==> config.mk <==
export PLATFORM = asap7
export DESIGN_NAME = xadc_scan_pwm_flat
export DESIGN_NICKNAME = d
export VERILOG_FILES = /design/src/rtl/xadc_scan_pwm_if.sv /design/src/rtl/xadc_scan_pwm.sv /design/src/flat_wrapper.sv
export SDC_FILE = /design/constraint.sdc
export NUM_CORES = 1
export LEC_CHECK = 0
export BUFFER_PORTS_ARGS = -buffer_cell BUFx4_ASAP7_75t_R
export CAP_MARGIN = 15
export CORE_MARGIN = 1
export CORE_UTILIZATION = 30
export CORNER = BC
export DETAILED_ROUTE_END_ITERATION = 10
export SYNTH_ARGS = -nofsm -noshare
export SYNTH_HDL_FRONTEND = slang
export SYNTH_SLANG_ARGS = --single-unit
==> constraint.sdc <==
# times in ps, capacitances in fF
create_clock -name clk -period 330 [get_ports clk]
set_clock_uncertainty 20 [all_clocks]
set_input_delay 16.5 -clock clk [delete_from_list [all_inputs] [get_ports clk]]
set_output_delay 16.5 -clock clk [all_outputs]
set_load 3 [all_outputs]
==> src/rtl/xadc_scan_pwm_if.sv <==
// DRP and conversion-strobe bundle between the channel scanner and the XADC primitive.
interface xadc_scan_pwm_if;
  logic        eoc;
  logic        den;
  logic        dwe;
  logic [6:0]  daddr;
  logic        drdy;
  logic [15:0] do_in;

  modport master (
    input  eoc,
    input  drdy,
    input  do_in,
    output den,
    output dwe,
    output daddr
  );

  modport slave (
    output eoc,
    output drdy,
    output do_in,
    input  den,
    input  dwe,
    input  daddr
  );
endinterface

==> src/rtl/xadc_scan_pwm.sv <==
// Round-robin XADC DRP reader driving one PWM output per channel at the captured duty.
// Optional per-channel exponential smoothing is enabled by defining XADC_SCAN_EMA_EN.
module xadc_scan_pwm #(
  parameter int unsigned    NUM_CH       = 4,
  parameter int unsigned    PWM_W        = 8,
  parameter logic [111:0]   CH_ADDRS     = {84'd0, 7'h16, 7'h1F, 7'h17, 7'h1E},
  parameter int unsigned    DRDY_TIMEOUT = 255,
  parameter int unsigned    EMA_SHIFT    = 2
) (
  input  logic                    clk,
  input  logic                    rst,
  xadc_scan_pwm_if.master         drp,
  output logic [NUM_CH*PWM_W-1:0] duty,
  output logic [NUM_CH-1:0]       pwm,
  output logic                    frame_done,
  output logic                    drp_err
);

  localparam int unsigned      IdxW    = (NUM_CH > 1) ? $clog2(NUM_CH) : 1;
  localparam logic [IdxW-1:0]  IdxLast = IdxW'(NUM_CH - 1);
  localparam logic [15:0]      TmoLast = 16'(DRDY_TIMEOUT - 1);
  localparam logic [PWM_W-1:0] PwmMax  = '1;

  typedef enum logic [1:0] {StIdle, StIssue, StWait} state_e;

  state_e                         state_q, state_d;
  logic [IdxW-1:0]                idx_q, idx_d;
  logic [15:0]                    tmo_q, tmo_d;
  logic                           den_q, den_d;
  logic                           frame_q, frame_d;
  logic                           err_q, err_d;
  logic [NUM_CH-1:0][PWM_W-1:0]   sample_q, sample_d;
  logic [NUM_CH-1:0][PWM_W-1:0]   duty_q;
  logic [PWM_W-1:0]               cnt_q;
  logic [NUM_CH-1:0]              pwm_q;
  logic [PWM_W-1:0]               new_smp, upd_smp;
  logic [6:0]                     addr_tbl [NUM_CH];

  for (genvar i = 0; i < NUM_CH; i++) begin : g_addr
    assign addr_tbl[i] = CH_ADDRS[7*i +: 7];
  end

  assign new_smp = drp.do_in[15 -: PWM_W];

`ifdef XADC_SCAN_EMA_EN
  logic [NUM_CH-1:0]   primed_q, primed_d;
  logic [PWM_W-1:0]    cur_smp;
  logic signed [PWM_W:0] diff, step, sum;

  assign cur_smp = sample_q[idx_q];
  assign diff    = $signed({1'b0, new_smp}) - $signed({1'b0, cur_smp});
  assign step    = diff >>> EMA_SHIFT;
  // Moves a fraction of the way toward new, so the sum stays inside 0..PwmMax.
  assign sum     = $signed({1'b0, cur_smp}) + step;
  assign upd_smp = primed_q[idx_q] ? sum[PWM_W-1:0] : new_smp;
`else
  assign upd_smp = new_smp;
`endif

  always_comb begin
    state_d  = state_q;
    idx_d    = idx_q;
    tmo_d    = tmo_q;
    den_d    = 1'b0;
    frame_d  = 1'b0;
    err_d    = 1'b0;
    sample_d = sample_q;
`ifdef XADC_SCAN_EMA_EN
    primed_d = primed_q;
`endif
    unique case (state_q)
      StIdle: begin
        if (drp.eoc) begin
          state_d = StIssue;
          den_d   = 1'b1;
        end
      end
      StIssue: begin
        state_d = StWait;
        tmo_d   = '0;
      end
      StWait: begin
        // drdy wins over a timeout expiring in the same cycle.
        if (drp.drdy) begin
          sample_d[idx_q] = upd_smp;
`ifdef XADC_SCAN_EMA_EN
          primed_d[idx_q] = 1'b1;
`endif
          frame_d = (idx_q == IdxLast);
          idx_d   = (idx_q == IdxLast) ? '0 : idx_q + IdxW'(1);
          state_d = StIdle;
        end else if (tmo_q == TmoLast) begin
          err_d   = 1'b1;
          state_d = StIdle;
        end else begin
          tmo_d = tmo_q + 16'd1;
        end
      end
      default: state_d = StIdle;
    endcase
  end

  always_ff @(posedge clk) begin
    if (rst) begin
      state_q  <= StIdle;
      idx_q    <= '0;
      tmo_q    <= '0;
      den_q    <= 1'b0;
      frame_q  <= 1'b0;
      err_q    <= 1'b0;
      sample_q <= '0;
`ifdef XADC_SCAN_EMA_EN
      primed_q <= '0;
`endif
    end else begin
      state_q  <= state_d;
      idx_q    <= idx_d;
      tmo_q    <= tmo_d;
      den_q    <= den_d;
      frame_q  <= frame_d;
      err_q    <= err_d;
      sample_q <= sample_d;
`ifdef XADC_SCAN_EMA_EN
      primed_q <= primed_d;
`endif
    end
  end

  // Duties load only at the last count so each period uses one consistent value.
  always_ff @(posedge clk) begin
    if (rst) begin
      cnt_q  <= '0;
      duty_q <= '0;
      pwm_q  <= '0;
    end else begin
      cnt_q <= cnt_q + PWM_W'(1);
      if (cnt_q == PwmMax) begin
        duty_q <= sample_q;
      end
      for (int i = 0; i < NUM_CH; i++) begin
        pwm_q[i] <= (cnt_q < duty_q[i]) || (duty_q[i] == PwmMax);
      end
    end
  end

  assign drp.den    = den_q;
  assign drp.dwe    = 1'b0;
  assign drp.daddr  = addr_tbl[idx_q];
  assign duty       = duty_q;
  assign pwm        = pwm_q;
  assign frame_done = frame_q;
  assign drp_err    = err_q;

endmodule
==> src/flat_wrapper.sv <==
// flat-port wrapper written by rule: the top's interface ports become plain ports
module xadc_scan_pwm_flat 
#(
  parameter int unsigned    NUM_CH       = 4,
  parameter int unsigned    PWM_W        = 8,
  parameter logic [111:0]   CH_ADDRS     = {84'd0, 7'h16, 7'h1F, 7'h17, 7'h1E},
  parameter int unsigned    DRDY_TIMEOUT = 255,
  parameter int unsigned    EMA_SHIFT    = 2
)
  (clk, rst, duty, pwm, frame_done, drp_err, drp_eoc, drp_drdy, drp_do_in, drp_den, drp_dwe, drp_daddr);
  xadc_scan_pwm_if drp_i ();
  input  logic clk;
  input  logic rst;
  output logic [NUM_CH*PWM_W-1:0] duty;
  output logic [NUM_CH-1:0] pwm;
  output logic frame_done;
  output logic drp_err;
  input wire logic [$bits(drp_i.eoc)-1:0] drp_eoc;
  input wire logic [$bits(drp_i.drdy)-1:0] drp_drdy;
  input wire logic [$bits(drp_i.do_in)-1:0] drp_do_in;
  output wire logic [$bits(drp_i.den)-1:0] drp_den;
  output wire logic [$bits(drp_i.dwe)-1:0] drp_dwe;
  output wire logic [$bits(drp_i.daddr)-1:0] drp_daddr;
  assign drp_i.eoc = drp_eoc;
  assign drp_i.drdy = drp_drdy;
  assign drp_i.do_in = drp_do_in;
  assign drp_den = drp_i.den;
  assign drp_dwe = drp_i.dwe;
  assign drp_daddr = drp_i.daddr;
  xadc_scan_pwm #(.NUM_CH(NUM_CH), .PWM_W(PWM_W), .CH_ADDRS(CH_ADDRS), .DRDY_TIMEOUT(DRDY_TIMEOUT), .EMA_SHIFT(EMA_SHIFT)) u_core (.clk(clk), .rst(rst), .drp(drp_i), .duty(duty), .pwm(pwm), .frame_done(frame_done), .drp_err(drp_err));
endmodule
==> impl_metrics.json <==
{
  "whs_ps": 2.40,
  "cp_data_arrival_time_ps": 299,
  "synth-async-reset-ratio_pct": 0,
  "end_kind": "flip-flop",
  "final.setup.tns_ps": 0,
  "yosysWarnings": 1,
  "yosysSeqAreaShare_pct": 43.3,
  "grt_overflow": 0,
  "worst_ep_required_time_ps": 360,
  "clkSlewWorstSetupHoldPaths_ps": 23,
  "finalWorstSetupSlack_ps": 61.1,
  "die-area_um2": 286,
  "start_util_pct": 30.8,
  "grt_pass1_wl_um": 2090,
  "layout_commonest_cell": "DFFHQNx1",
  "crit_fanout": 33,
  "track_usage_pct": 5.70,
  "rows": 54,
  "syn2layout_area_growth_pct": 17.7,
  "numCtsBuffers": 9,
  "synth_area_um2": 66.7,
  "timing.critical_path.from_type": "flip-flop",
  "hold_viol": 0,
  "tightest_slew_ps": 121,
  "cts.path.max_buffers": 2,
  "synthSimpleGateAreaFrac_pct": 20.2,
  "p_per_area_nw_per_um2": 10500,
  "hold_path.class": "input port to flip-flop",
  "synth_area_per_cell_um2": 0.132,
  "crit_start": "u_core.cnt_q[2]",
  "final_cell_mix": "99 x DFFHQNx1, 76 x INVx1, 68 x OA211x2",
  "die_w_um": 16.9,
  "critPathCapture": "u_core.duty[3]",
  "core-area_um2": 217,
  "yosysUniqueCellTypes": 37,
  "drc_errors": 0,
  "timing.final.crit_share_pct": 81.5,
  "p_leak_uw": 0.0530,
  "wirelength_um": 1330,
  "slew_violations": 0,
  "vdd_drop_max_uv": 3320,
  "fmax_ghz": 3.72,
  "num_vias": 4657,
  "rrSetupSlack_ps": 61,
  "grt_pass1_vias": 4270,
  "io_pins": 67,
  "synth_comb_area_leader": "compound AO/OA/AOI/OAI gates",
  "finalCriticalPeriod_ps": 269,
  "syn_inst": 507,
  "place_ws_ps": 60.8,
  "first_pass_iters": 4,
  "slew_headroom_pct": 62.1,
  "max_cap_viol_count": 0,
  "clkSinkCount": 99,
  "wl_per_cell_um": 1.91,
  "synthAdderAreaFrac_pct": 1.18,
  "r2r_end": "u_core.duty[3]",
  "cts_root_buffer": "BUFx4",
  "layout.nets": 607,
  "ys.flop_type": "DFFHQNx1",
  "setup_viol": 0,
  "cts_setup_buffers": 0,
  "layout-drive-gt1-share_pct": 39.5,
  "crit_type": "flip-flop to flip-flop",
  "grt_max_degree": 34,
  "drt_iter0_markers": 117,
  "synth-seq-cells": 99,
  "clock_latency_ps": 50,
  "status": "complete, no violations",
  "htree_levels": 3,
  "post-route-util_pct": 36.3,
  "port-buffer-count": 52,
  "postRouteAntennaNets": 0,
  "totalPowerFinal_uw": 824,
  "n_fill_cell": 1002,
  "cts_tree": "built",
  "synth_compound_area_share_pct": 23.5,
  "regToRegStartpoint": "u_core.cnt_q[2]",
  "rsz0062_at_grt": "no",
  "antenna_cells": 0,
  "place_congestion": 0.553,
  "viasPerCell": 6.67,
  "die_y_um": 16.9,
  "reg2regPathDepth": 7,
  "synthXorXnorAreaFrac_pct": 2.40,
  "hpwlAfterDp_um": 1020
}
[power breakdown]
group / internal [uW] / total (uW) / switching, uW
Combinational: 23.6 / 52.0 / 28.5
Clock: 153 / 314 / 161
Sequential: 454 / 458 / 3.79
Total: 631 / 824 / 193
[synth_stat cells, types with 2 or more instances]
master	instances	area, um2
AO21x1	11	0.962
OA211x2	68	7.93
AO31x2	2	0.467
AO222x2	2	0.350
OR2x2	4	0.350
AND3x1	15	1.31
OAI21x1	13	1.52
BUFx3	3	0.262
MAJx2	6	0.787
OR4x1	11	1.12
OA31x2	2	0.437
AND4x1	7	0.714
XNOR2x2	6	0.962
OA21x2	8	0.816
AO221x1	3	0.437
OR3x1	21	1.84
XOR2x2	4	0.642
BUFx2	31	2.26
AOI21x1	7	0.816
DFFHQNx1	99	28.9
AND2x2	13	1.14
BUFx6f	2	0.292
AND5x1	3	0.350
NAND2x1	62	5.42
NOR2x1	3	0.262
INVx1	76	3.32
AO22x1	10	1.31
OR5x1	6	0.700
[routing by layer]
metal	global-route usage, %	up-vias	routed length [um]
M7	0	-	0
M6	0	0	0
M5	1.10	0	24
M4	2.03	34	101
M3	12.0	204	671
M2	12.5	2522	534
M1	-	1897	-
[layout make-up]
class                      instances  area (um2)  share of cell area, %
timing repair buffer             102        9.13                   11.6
tap                              108        3.15                   4.01
tie                                6       0.262                  0.334
sequential                        99        28.9                   36.7
clock buffer                      11        1.79                   2.28
clock inverter                     3       0.510                  0.649
multi-input combinational        293        31.5                   40.1
inverter                          76        3.32                   4.23
[sequential cells by signal, indices dropped and copies added, names as in the netlist]
signal and flops:
u_core.duty 32, u_core.sample_q 32, u_core.tmo_q 16, u_core.cnt_q 8
u_core.pwm 4, u_core.idx_q 2, u_core.state_q 2, u_core.drp.den 1
u_core.drp_err 1, u_core.frame_done 1
[metrics by stage]
stage | instances | area, um2
2_1_floorplan | 511 | 66.9
3_3_place_gp | 642 | 73.2
3_5_place_dp | 642 | 73.2
4_1_cts | 698 | 78.6
5_1_grt | 698 | 78.6
6_report | 698 | 78.6
[critical path: stages, from the launching register on]
cell,delay [ps]
DFFHQNx1,41
OR3x1,31
OR3x1,32
OR3x2,41
NOR2x2,26
BUFx6f,27
NAND2x1,9
OA211x2,26
[cell families after synthesis]
group,after synthesis
xor+xnor,10
fa+ha+maj,6
compound gates,130
flops,99
buf+inv,113
simple gates,147
other cells,2
[timing repair]
action	CTS	global route
hold buffers	42	0
resized for setup	0	0
hold endpoints to repair	40	0
[worst min-delay path by stage]
stage	depth (start not counted)	start	end	slack, ps
5_1_grt	5	rst	u_core.pwm[0]	2
3_5_place_dp	2	drp_eoc	u_core.state_q[0]	17
4_1_cts	5	rst	u_core.pwm[0]	2
2_1_floorplan	1	drp_eoc	u_core.drp.den	-3
6_report	5	rst	u_core.idx_q[1]	2
3_3_place_gp	2	rst	u_core.tmo_q[12]	17
Note: power is estimated with default switching activity, not from simulation.
